$ cat config.mk
export PLATFORM = ihp-sg13g2
export DESIGN_NAME = mult_div_unit
export DESIGN_NICKNAME = d
export VERILOG_FILES = /design/src/rtl/mult_div_unit.sv
export SDC_FILE = /design/constraint.sdc
export NUM_CORES = 1
export LEC_CHECK = 0
export ABC_AREA = 0
export BUFFER_PORTS_ARGS = -buffer_cell sg13g2_buf_4
export CELL_PAD_IN_SITES_DETAIL_PLACEMENT = 0
export CELL_PAD_IN_SITES_GLOBAL_PLACEMENT = 2
export CORE_AREA = 18 18 279 347
export DETAILED_ROUTE_END_ITERATION = 7
export DIE_AREA = 0 0 297 365
export PLACE_DENSITY = 0.9
export SYNTH_ARGS = -nofsm -noshare
export SYNTH_HDL_FRONTEND = slang
export SYNTH_SLANG_ARGS = --single-unit
$ cat constraint.sdc
create_clock -name clock -period 2.9 [get_ports clock]
set_clock_uncertainty 0.05 [all_clocks]
set_input_delay 0.145 -clock clock [delete_from_list [all_inputs] [get_ports clock]]
set_output_delay 0.145 -clock clock [all_outputs]
set_load 0.03 [all_outputs]
$ cat src/rtl/mult_div_unit.sv
// Iterative shift-add multiplier and restoring divider.
// One result bit per cycle; signed operands are handled as magnitudes plus a sign fix.
module mult_div_unit #(
  parameter int WIDTH = 32
) (
  input  logic             clock,
  input  logic             reset,
  input  logic             start,
  input  logic [1:0]       op,
  input  logic [WIDTH-1:0] a,
  input  logic [WIDTH-1:0] b,
  output logic [WIDTH-1:0] hi,
  output logic [WIDTH-1:0] lo,
  output logic             busy,
  output logic             done,
  output logic             div_by_zero
);

  localparam int CW = $clog2(WIDTH);
  localparam logic [CW-1:0] LAST = CW'(WIDTH - 1);

  typedef enum logic [2:0] {
    IDLE,
    PREP,
    RUN,
    FIX,
    DONE
  } state_t;

  state_t               state_q, state_d;
  logic [CW-1:0]        cnt_q, cnt_d;
  logic [1:0]           op_q, op_d;
  logic [WIDTH-1:0]     a_q, a_d;
  logic [WIDTH-1:0]     b_q, b_d;
  logic [WIDTH-1:0]     m_q, m_d;
  logic [2*WIDTH-1:0]   acc_q, acc_d;
  logic                 negq_q, negq_d;
  logic                 negr_q, negr_d;
  logic [WIDTH-1:0]     hi_q, hi_d;
  logic [WIDTH-1:0]     lo_q, lo_d;
  logic                 dz_q, dz_d;

  logic                 accept;
  logic                 is_div;
  logic                 sgn;
  logic                 zero_div;
  logic [WIDTH-1:0]     mag_a;
  logic [WIDTH-1:0]     mag_b;
  logic [WIDTH:0]       msum;
  logic [WIDTH:0]       shl;
  logic                 ge;
  logic [WIDTH-1:0]     rdiff;
  logic [WIDTH-1:0]     rem_n;
  logic [WIDTH-1:0]     quo;
  logic [WIDTH-1:0]     rem;
  logic [2*WIDTH-1:0]   prod_neg;

  always_comb begin
    accept   = start && (state_q == IDLE || state_q == DONE);
    is_div   = op_q[1];
    sgn      = ~op_q[0];
    zero_div = is_div && (b_q == '0);
    mag_a    = (sgn && a_q[WIDTH-1]) ? -a_q : a_q;
    mag_b    = (sgn && b_q[WIDTH-1]) ? -b_q : b_q;
    msum     = {1'b0, acc_q[2*WIDTH-1:WIDTH]}
             + (acc_q[0] ? {1'b0, m_q} : '0);
    // Remainder shifted left with the next dividend bit.
    shl      = acc_q[2*WIDTH-1:WIDTH-1];
    ge       = shl >= {1'b0, m_q};
    rdiff    = shl[WIDTH-1:0] - m_q;
    rem_n    = ge ? rdiff : shl[WIDTH-1:0];
    quo      = acc_q[WIDTH-1:0];
    rem      = acc_q[2*WIDTH-1:WIDTH];
    prod_neg = -acc_q;
  end

  always_comb begin
    state_d = state_q;
    cnt_d   = cnt_q;
    op_d    = op_q;
    a_d     = a_q;
    b_d     = b_q;
    m_d     = m_q;
    acc_d   = acc_q;
    negq_d  = negq_q;
    negr_d  = negr_q;
    hi_d    = hi_q;
    lo_d    = lo_q;
    dz_d    = dz_q;
    if (accept) begin
      state_d = PREP;
      op_d    = op;
      a_d     = a;
      b_d     = b;
      cnt_d   = '0;
      dz_d    = 1'b0;
    end else begin
      unique case (state_q)
        IDLE: state_d = IDLE;
        PREP: begin
          negq_d = sgn & (a_q[WIDTH-1] ^ b_q[WIDTH-1]);
          negr_d = sgn & a_q[WIDTH-1];
          if (zero_div) begin
            // Divide-by-zero spends one extra PREP cycle, then reports.
            if (cnt_q == '0) begin
              cnt_d = {{(CW-1){1'b0}}, 1'b1};
            end else begin
              cnt_d   = '0;
              dz_d    = 1'b1;
              state_d = DONE;
            end
          end else begin
            m_d     = is_div ? mag_b : mag_a;
            acc_d   = {{WIDTH{1'b0}}, is_div ? mag_a : mag_b};
            cnt_d   = '0;
            state_d = RUN;
          end
        end
        RUN: begin
          if (is_div) begin
            acc_d = {rem_n, acc_q[WIDTH-2:0], ge};
          end else begin
            acc_d = {msum, acc_q[WIDTH-1:1]};
          end
          cnt_d = cnt_q + 1'b1;
          if (cnt_q == LAST) begin
            cnt_d   = '0;
            state_d = FIX;
          end
        end
        FIX: begin
          if (is_div) begin
            lo_d = negq_q ? -quo : quo;
            hi_d = negr_q ? -rem : rem;
          end else begin
            {hi_d, lo_d} = negq_q ? prod_neg : acc_q;
          end
          state_d = DONE;
        end
        DONE:    state_d = IDLE;
        default: state_d = IDLE;
      endcase
    end
  end

  always_ff @(posedge clock or negedge reset) begin
    if (!reset) begin
      state_q <= IDLE;
      cnt_q   <= '0;
      op_q    <= '0;
      a_q     <= '0;
      b_q     <= '0;
      m_q     <= '0;
      acc_q   <= '0;
      negq_q  <= 1'b0;
      negr_q  <= 1'b0;
      hi_q    <= '0;
      lo_q    <= '0;
      dz_q    <= 1'b0;
    end else begin
      state_q <= state_d;
      cnt_q   <= cnt_d;
      op_q    <= op_d;
      a_q     <= a_d;
      b_q     <= b_d;
      m_q     <= m_d;
      acc_q   <= acc_d;
      negq_q  <= negq_d;
      negr_q  <= negr_d;
      hi_q    <= hi_d;
      lo_q    <= lo_d;
      dz_q    <= dz_d;
    end
  end

  assign hi          = hi_q;
  assign lo          = lo_q;
  assign div_by_zero = dz_q;
  assign done        = (state_q == DONE);
  assign busy        = (state_q == PREP) || (state_q == RUN)
                     || (state_q == FIX);

endmodule

==> results of run 1 <==
==> repair_timing <==
| action | CTS | global route |
|---|---|---|
| resized for setup | 0 | 1 |
| setup buffers | 0 | 5 |
| hold buffers | 67 | 0 |
| endpoints found under the hold margin | 69 | 0 |
| endpoints found under the setup margin | 0 | 32 |
==> through the flow <==
stage / power, uW / util [%] / std cells / hold WS [ns]
finish: 20700 / 45.21 / 2746 / 0.1003
global route: 22070 / 45.21 / 2746 / 0.05230
CTS: 20680 / 45.15 / 2741 / 0.05163
detailed placement: 17440 / 41.63 / 2632 / 0.2281
global placement: 17260 / 41.63 / 2632 / 0.2244
floorplan: 14680 / - / 2515 / 0.1906
==> path summary, 6_finish.rpt <==
path / start / end / slack, ns / cells past startpoint
min in group asynchronous: reset / a_q[6]$_DFFE_PN0P_ / 0.41 / 2
worst min register to register: hi[12]$_DFFE_PN0P_ / hi[12]$_DFFE_PN0P_ / 0.23 / 2
worst max register to register: acc_q[38]$_DFFE_PN0P_ / acc_q[61]$_DFFE_PN0P_ / 0.23 / 14
worst max-delay path: acc_q[38]$_DFFE_PN0P_ / acc_q[61]$_DFFE_PN0P_ / 0.23 / 14
worst min-delay path: start / cnt_q[2]$_DFFE_PN0P_ / 0.10 / 4
max in group asynchronous: reset / acc_q[21]$_DFFE_PN0P_ / 1.39 / 6
==> report_power, final <==
group          total [uW]  switching (uW)  internal (uW)
registers            7540            1070           6470
clock network        3140            1060           2080
logic               10000            5940           4080
total               20700            8060          12600
==> metal layers <==
metal | part of all wire, % | vias to the layer above
Metal2 | 53 | 8334
Metal1 | - | 9041
Metal5 | 0 | -
Metal3 | 42 | 534
Metal4 | 4.8 | 0
==> synthesized netlist by cell type (4+ instances only) <==
cell / n / area (um2)
or2_1: 26 / 235.9
and2_1: 40 / 362.9
mux2_1: 82 / 1488
a21oi_1: 204 / 1851
nor2b_1: 47 / 426.4
buf_1: 232 / 1684
buf_2: 55 / 499.0
buf_8: 8 / 188.7
nand3b_1: 13 / 165.1
or3_1: 18 / 228.6
nor3_1: 61 / 553.4
nand3_1: 63 / 571.5
a221oi_1: 27 / 391.9
nor4_2: 4 / 87.09
buf_4: 23 / 333.8
a21o_1: 31 / 393.7
a21oi_2: 10 / 145.2
nand2b_1: 54 / 489.9
inv_1: 72 / 391.9
nor2_1: 220 / 1597
or4_1: 13 / 188.7
dfrbpq_1: 237 / 11610
a22oi_1: 44 / 477.3
nand4_1: 18 / 196.0
nor4_1: 23 / 250.4
and3_1: 14 / 177.8
o21ai_1: 322 / 2921
xor2_1: 81 / 1176
nand2_1: 302 / 2192
xnor2_1: 160 / 2322
==> layout make-up <==
| cell class | instances | area (um2) | area share (%) |
|---|---|---|---|
| multi-input cells | 1888 | 19040 | 49.69 |
| flip-flops and latches | 237 | 11610 | 30.31 |
| repair buffers | 507 | 5385 | 14.06 |
| clock buffers | 42 | 1883 | 4.916 |
| inverters | 72 | 391.9 | 1.023 |
==> flip-flops by register name (all words and copies together) (netlist names) <==
name,cells
acc_q,64
a_q,32
b_q,32
hi,32
lo,32
m_q,32
cnt_q,5
state_q,3
op_q,2
div_by_zero,1
negq_q,1
negr_q,1
==> cell families (layout without fill, tap and decap cells) <==
family	Yosys count	count (layout)	share of synthesized area (%)
multiplexers	82	82	4.409
XOR/XNOR	241	241	10.37
buffers and inverters	390	621	9.179
AND/OR/NAND/NOR	927	927	23.32
AO/OA/AOI/OAI	638	638	18.32
flip-flops	237	237	34.41
==> worst max-delay path, cell delays in order, from the launching register on <==
cell,delay (ns)
dfrbpq_1,0.22
buf_1,0.15
buf_1,0.16
or2_1,0.15
a221oi_1,0.14
nor4_1,0.09
a221oi_1,0.16
a21oi_2,0.13
o21ai_1,0.28
a21oi_2,0.21
o21ai_1,0.19
a21oi_1,0.11
or4_1,0.23
a221oi_1,0.16
nand3b_1,0.12
==> impl_metrics.yaml, run 1 <==
run_status:
  status: "completed"
power:
  power.leakage_uw: 3.125
  power.density_nw_per_um2: 540.4
  worst_ir_drop_vdd_v: 0.01062
drt:
  vias_per_cell: 6.522
  drt_pass1_iterations: 5
  wl_per_cell_um: 30.06
  num_vias: 17910
  routedLengthmetal2_mm: 43.85
  totalWireLength_mm: 82.55
  route.metal3.wl_mm: 34.72
  drt_iter0_drc: 1170
  ant_nets: 0
  drc: 0
  dr_wl_metal4_mm: 3.983
sta:
  drv_fanout: 0
  period_minus_slack_ns: 2.669
  worstMarginPinSlew_ns: 0.5055
  tns_ns: 0
  setup_viol: 0
  relSlewSlack_pct: 79.84
  slew_viol_final: 0
  fin_ws_ns: 0.2306
  max_freq_mhz: 374.6
  hold_viol: 0
  rsz0062_at_grt: "no"
  min_period_over_period_pct: 92.05
synth:
  syn_inst: 2515
  ys.flop_type: "dfrbpq_1"
  syn_area_per_cell_um2: 13.42
  synth.distinct_cells: 36
  yosys_warnings: 1
  syn_nets: 2584
  ys_ff_latch: 237
  syn_area_um2: 33740
  yosysSeqAreaShare_pct: 34.41
clock_tree:
  cts.path.max_buffers: 3
  worstSkewPairLatency_ns: 0.27
  tritoncts: "built"
  cts_buffers: 39
  clockRootBuffer: "buf_16"
  ctsHtreeMaxLevel: 3
  cts_sinks: 237
  clkSlewWorstSetupHoldPaths_ns: 0.03
floorplanning:
  row_count: 86
  core_area_um2: 84730
  die_x_um: 297
  die-area_um2: 108400
  taps: 0
  die_y_um: 365
  start_util_pct: 39.83
  ioPinCount: 136
critical_path:
  criticalPathCategory: "reg2reg"
  crit_required_ns: 2.98
  end_kind: "register"
  crit_path_start_kind: "register"
  crit_fanout: 7
  worstPathArrival_ns: 2.75
final_layout:
  layout-drive-gt1-share_pct: 8.230
  fillers: 5137
  diodes: 0
  area_growth_pct: 13.52
  fin_area_um2: 38310
  fin_nets: 2814
  final_cell_mix: "322 x o21ai_1, 302 x nand2_1, 279 x buf_1"
  final_common_cell: "o21ai_1"
placement:
  placed_cell_area_um2: 35270
  place_hpwl_mm: 66.19
  place.gp.congestion: 0.5268
  preCtsSetupSlack_ns: 0.1666
  port_buffers: 135
flow_run:
  maxCapViolations: 0
global_route:
  grt-ovfl-total: 0
  grtUsagemetal2_pct: 25.91
  grt_pass1_wl_mm: 126.2
  grt_max_degree: 9
  top_usage_layer: "Metal2"
  grt.total_usage_pct: 9.923
  antenna_found_initial: 0
  use_metal3_pct: 14.70
  grtUsagemetal4_pct: 0.3455
  grt_pass1_vias: 17640
worst_hold_path:
  hold_class: "in2reg"
No activity file was read; power rests on OpenSTA's default activity.
==> inputs of run 2 (changes only) <==
--- a/config.mk
+++ b/config.mk
@@ -9,9 +9,9 @@
 export BUFFER_PORTS_ARGS = -buffer_cell sg13g2_buf_4
 export CELL_PAD_IN_SITES_DETAIL_PLACEMENT = 0
 export CELL_PAD_IN_SITES_GLOBAL_PLACEMENT = 2
-export CORE_AREA = 18 18 279 347
+export CORE_AREA = 24 24 285 353
 export DETAILED_ROUTE_END_ITERATION = 7
-export DIE_AREA = 0 0 297 365
+export DIE_AREA = 0 0 309 377
 export PLACE_DENSITY = 0.9
 export SYNTH_ARGS = -nofsm -noshare
 export SYNTH_HDL_FRONTEND = slang
==> constraint.sdc (replaced) <==
create_clock -name clock -period 2.5 [get_ports clock]
set_clock_uncertainty 0.05 [all_clocks]
set_input_delay 0.125 -clock clock [delete_from_list [all_inputs] [get_ports clock]]
set_output_delay 0.125 -clock clock [all_outputs]
set_load 0.03 [all_outputs]
==> run 2 against run 1 <==
Flip-flop and latch count did not move. Core utilization rose by 0.96 points. Global-route usage fell by 0.62 points. Largest power group unchanged.
==> impl_metrics.yaml, run 2 (synthesis gave the netlist of run 1 again) <==
run_status:
  status: "completed"
final_layout:
  fillers: 5120
  final_cell_mix: "342 x buf_1, 322 x o21ai_1, 301 x nand2_1"
  layout-drive-gt1-share_pct: 9.223
  diodes: 0
  fin_cells: 2830
  multi_input_area_um2: 19110
  largest_register: "acc_q"
  final_common_cell: "buf_1"
  regArea_um2: 11610
  largest_reg_flops: 64
  fin_nets: 2898
  fin_area_um2: 39120
  area_growth_pct: 15.93
sta:
  drv_fanout: 0
  max_freq_mhz: 422.6
  relSlewSlack_pct: 79.30
  slew_viol_final: 0
  hold_viol: 0
  worstMarginPinSlew_ns: 0.5191
  period_minus_slack_ns: 2.366
  rsz0062_at_grt: "yes"
  min_period_over_period_pct: 94.65
  setup_viol: 0
floorplanning:
  taps: 0
  start_util_pct: 39.83
  row_count: 86
  core_area_um2: 84730
  die-area_um2: 116500
  ioPinCount: 136
  die_y_um: 377
  die_x_um: 309
placement:
  place_hpwl_mm: 67.91
  port_buffers: 135
  dp.cells: 2705
  placed_cell_area_um2: 35910
  place.gp.congestion: 0.5110
drt:
  totalWireLength_mm: 83.68
  vias_per_cell: 6.419
  drt_iter0_drc: 1151
  route.metal3.wl_mm: 35.74
  ant_nets: 0
  drt_pass1_iterations: 5
  drc: 0
  dr_wl_metal4_mm: 4.153
  wl_per_cell_um: 29.57
  routedLengthmetal2_mm: 43.74
  num_vias: 18170
global_route:
  grt_max_degree: 9
  grt_pass1_vias: 17760
  antenna_found_initial: 0
  grt_pass1_wl_mm: 126.9
  grt-ovfl-total: 0
  grt.total_usage_pct: 9.303
critical_path:
  crit_slowest_cell: "or4_1"
  ff2ff_path_depth: 12
  crit_path_start_kind: "register"
  path_common_cell: "or4_1"
  criticalPathCategory: "reg2reg"
  cp_slowest_stage_delay_ns: 0.28
  end_kind: "register"
  worstPathArrival_ns: 2.46
  crit_required_ns: 2.59
  path_cells: "or4_1, nor4_2, nand3b_1, or4_1, or4_1, nor3_2, nand3b_1, and2_2, buf_2, buf_1, a221oi_1, a21oi_1"
  crit_fanout: 8
power:
  switching_share_pct: 38.79
  power.leakage_uw: 3.084
  power.density_nw_per_um2: 623.7
  seq_power_share_pct: 35.7
  power.internal_uw: 14930
  p_sw_uw: 9464
  worst_ir_drop_vdd_v: 0.01546
  clock_power_share_pct: 14.8
  comb_power_share_pct: 49.4
clock_tree:
  clkSlewWorstSetupHoldPaths_ns: 0.03
  cts_sinks: 237
  ctsHtreeMaxLevel: 3
  cts_buffers: 39
  tritoncts: "built"
  cts.path.max_buffers: 3
  worstSkewPairLatency_ns: 0.27
  clockRootBuffer: "buf_16"
flow_run:
  maxCapViolations: 0
worst_hold_path:
  hold_class: "in2reg"
  hold_path_depth: 4
==> run 2: cell types whose count changed in the layout (fill, tap and decap cells not counted), moves of 3 or more <==
| cell | before | now |
|---|---|---|
| nor3_2 | 3 | 6 |
| buf_8 | 4 | 8 |
| nor3_1 | 61 | 58 |
| buf_4 | 140 | 146 |
| nor4_1 | 23 | 20 |
| buf_2 | 18 | 30 |
| buf_1 | 279 | 342 |
| nor4_2 | 4 | 7 |
==> run 2: final timing paths <==
kind / start / endpoint / slack, ns
max: b_q[2]$_DFFE_PN0P_ / acc_q[5]$_DFFE_PN0P_ / 0.13
min: start / cnt_q[2]$_DFFE_PN0P_ / 0.09
max reg2reg: b_q[2]$_DFFE_PN0P_ / acc_q[5]$_DFFE_PN0P_ / 0.13
min reg2reg: hi[21]$_DFFE_PN0P_ / hi[21]$_DFFE_PN0P_ / 0.23
max in group asynchronous: reset / lo[31]$_DFFE_PN0P_ / 1.55
min in group asynchronous: reset / a_q[18]$_DFFE_PN0P_ / 0.18
==> run 2: critical path, delay by kind of cell, from the launching register on <==
family                 cells  cell delay (ns)
AO/OA/AOI/OAI              2             0.24
buffers and inverters      2             0.27
flip-flops                 1             0.20
AND/OR/NAND/NOR            8             1.48
==> run 2: power groups by stage <==
stage	sequential, uW	combinational (uW)	clock [uW]
6_report	8720	12100	3620
5_1_grt	8910	13300	3790
4_1_cts	8730	11900	3650
3_5_place_dp	8770	11800	0
3_3_place_gp	8720	11700	0
2_1_floorplan	8260	8770	0
==> run 2: cell type report <==
| type | instances | area share, % |
|---|---|---|
| multi-input cells | 1888 | 48.86 |
| inverters | 72 | 1.002 |
| flip-flops and latches | 237 | 29.69 |
| repair buffers | 591 | 15.64 |
| clock buffers | 42 | 4.814 |
==> run 2: metrics by stage <==
step	TNS, ns	util (%)	total power (uW)	hold WS [ns]	worst slack (ns)
floorplan	0	-	17030	0.1706	0.1637
global placement	0	42.38	20380	0.2247	0.02311
detailed placement	-0.06905	42.38	20560	0.2283	-0.06905
CTS	0	45.89	24300	0.03729	0.01236
global route	-0.05295	46.17	26030	0.08786	-0.01637
finish	0	46.17	24400	0.08527	0.1337
==> run 2: repair_timing <==
| item | CTS | global route |
|---|---|---|
| gates resized for setup | 2 | 27 |
| setup buffers | 0 | 17 |
| hold buffers | 66 | 0 |
| pin swaps | 0 | 25 |
| hold endpoints to repair | 66 | 0 |
| gates cloned | 0 | 0 |
| endpoints found under the setup margin | 2 | 109 |
==> run 2: routing by layer <==
layer / part of all wire [%] / up-vias / global-route usage [%]
Metal1: - / 9244 / -
Metal2: 52 / 8413 / 23.60
Metal3: 43 / 500 / 14.24
Metal4: 5.0 / 8 / 0.2496
Metal5: 0.055 / - / 0
==> inputs of run 3 (changes only) <==
--- a/config.mk
+++ b/config.mk
@@ -12,7 +12,7 @@
 export CORE_AREA = 24 24 285 353
 export DETAILED_ROUTE_END_ITERATION = 7
 export DIE_AREA = 0 0 309 377
-export PLACE_DENSITY = 0.9
+export PLACE_DENSITY_LB_ADDON = 0.1
 export SYNTH_ARGS = -nofsm -noshare
 export SYNTH_HDL_FRONTEND = slang
 export SYNTH_SLANG_ARGS = --single-unit
==> run 3 against run 2 <==
Via count down 1.2%. Flip-flop and latch count stayed put. Count of clock-buffer cells in the layout stayed put. Setup slack gained 0.00068 ns. Largest cell class unchanged.
==> impl_metrics.yaml, run 3 (synthesis gave the netlist of run 1 again) <==
sta:
  setup_viol: 0
  min_period_over_period_pct: 94.63
  rsz0062_at_grt: "yes"
  max_freq_mhz: 422.7
  hold_viol: 0
  period_minus_slack_ns: 2.366
  drv_fanout: 0
  slew_viol_final: 0
  relSlewSlack_pct: 75.27
  worstMarginPinSlew_ns: 0.6201
drt:
  drt_iter0_drc: 914
  wl_per_cell_um: 30.34
  ant_nets: 0
  drc: 0
  num_vias: 17950
  totalWireLength_mm: 87.28
  vias_per_cell: 6.237
  drt_pass1_iterations: 5
critical_path:
  criticalPathCategory: "reg2reg"
  end_kind: "register"
  crit_path_start_kind: "register"
  crit_required_ns: 2.60
  crit_fanout: 7
  worstPathArrival_ns: 2.47
final_layout:
  final_common_cell: "buf_1"
  fillers: 5181
  largest_reg_flops: 64
  diodes: 0
  final_cell_mix: "369 x buf_1, 322 x o21ai_1, 302 x nand2_1"
  layout-drive-gt1-share_pct: 10.15
  area_growth_pct: 17.51
  largest_register: "acc_q"
  fin_nets: 2945
  final_util_pct: 46.80
run_status:
  status: "completed"
global_route:
  grt.total_usage_pct: 9.683
  grt_max_degree: 9
  grt-ovfl-total: 0
  antenna_found_initial: 0
  grt_pass1_wl_mm: 129.7
  grt_pass1_vias: 17700
worst_hold_path:
  hold_class: "in2async"
power:
  power.leakage_uw: 3.042
  power.density_nw_per_um2: 621.4
  clock_power_share_pct: 14.8
  worst_ir_drop_vdd_v: 0.008606
  power.internal_uw: 15050
  comb_power_share_pct: 49.7
  total_power_uw: 24640
  switching_share_pct: 38.90
  p_sw_uw: 9585
  seq_power_share_pct: 35.5
floorplanning:
  die_x_um: 309
  die_y_um: 377
  die-area_um2: 116500
  row_count: 86
  start_util_pct: 39.83
  core_area_um2: 84730
  taps: 0
  ioPinCount: 136
clock_tree:
  cts.path.max_buffers: 3
  cts_buffers: 39
  cts_sinks: 237
  tritoncts: "built"
  ctsHtreeMaxLevel: 3
  clockRootBuffer: "buf_16"
  clkSlewWorstSetupHoldPaths_ns: 0.03
  worstSkewPairLatency_ns: 0.27
placement:
  port_buffers: 135
  place_hpwl_mm: 71.49
  place.gp.congestion: 0.5045
flow_run:
  maxCapViolations: 0
[run 3: changes by cell type in the layout (fill, tap and decap cells not counted), sizes merged]
cell	delta
buf	+47
[run 3: per-stage QoR]
stage	setup WS [ns]	hold WS [ns]	cell area (um2)	std cells	TNS (ns)
global placement	-0.04419	0.2268	36240	2737	-0.3801
CTS	0.03363	0.04257	39240	2847	0
detailed placement	-0.1269	0.2282	36240	2737	-2.544
floorplan	0.1637	0.1706	33740	2515	0
finish	0.1343	0.07860	39650	2877	0
global route	-0.02790	0.04989	39650	2877	-0.08149
[run 3: timing repair]
action	in CTS	in global routing
endpoints found under the setup margin	33	59
resized for setup	2	39
hold buffers	66	0
hold endpoints to repair	66	0
cloned	0	0
setup buffers	2	30
pin swaps	1	25
[run 3: per-layer routing]
layer	track usage [%]	share of wire (%)	wire, um
Metal4	0.1013	2.8	2405
Metal3	14.81	42	37000
Metal5	0	0.046	40
Metal2	24.74	55	47830
[run 3: power groups by stage]
stage	Sequential (uW)	Combinational, uW	Clock [uW]
after global placement	8750	12000	0
after global routing	8950	13600	3840
after CTS	8750	12200	3690
after floorplan	8260	8770	0
after detailed placement	8790	12000	0
final	8740	12300	3650
[run 3: final timing paths]
| kind | end | slack [ns] | depth (start not counted) | startpoint |
|---|---|---|---|---|
| min in group clock | cnt_q[2]$_DFFE_PN0P_ | 0.10 | 4 | start |
| worst min-delay path | acc_q[62]$_DFFE_PN0P_ | 0.08 | 1 | reset |
| worst min register to register | hi[20]$_DFFE_PN0P_ | 0.23 | 2 | hi[20]$_DFFE_PN0P_ |
| worst max register to register | acc_q[61]$_DFFE_PN0P_ | 0.13 | 16 | acc_q[33]$_DFFE_PN0P_ |
| worst max-delay path | acc_q[61]$_DFFE_PN0P_ | 0.13 | 16 | acc_q[33]$_DFFE_PN0P_ |
| max in group asynchronous | acc_q[37]$_DFFE_PN0P_ | 1.56 | 4 | reset |
[run 3: area by class of cell]
type | instances | area (um2) | share of cell area, %
Timing Repair Buffer | 638 | 6599 | 16.64
Sequential cell | 237 | 11620 | 29.31
Inverter | 72 | 391.9 | 0.9883
Multi-Input combinational cell | 1888 | 19160 | 48.31
Clock buffer | 42 | 1883 | 4.749
[run 3: worst max-delay path, stage by stage (launching register included)]
cell	delay [ns]
dfrbpq_1	0.21
buf_8	0.10
nand3_1	0.06
buf_2	0.09
a221oi_1	0.07
buf_2	0.11
a21oi_2	0.10
nand2b_2	0.13
a21oi_2	0.07
o21ai_1	0.27
a21oi_2	0.19
o21ai_1	0.20
o21ai_1	0.11
or4_1	0.23
buf_1	0.08
nor3_1	0.09
nand3b_1	0.09
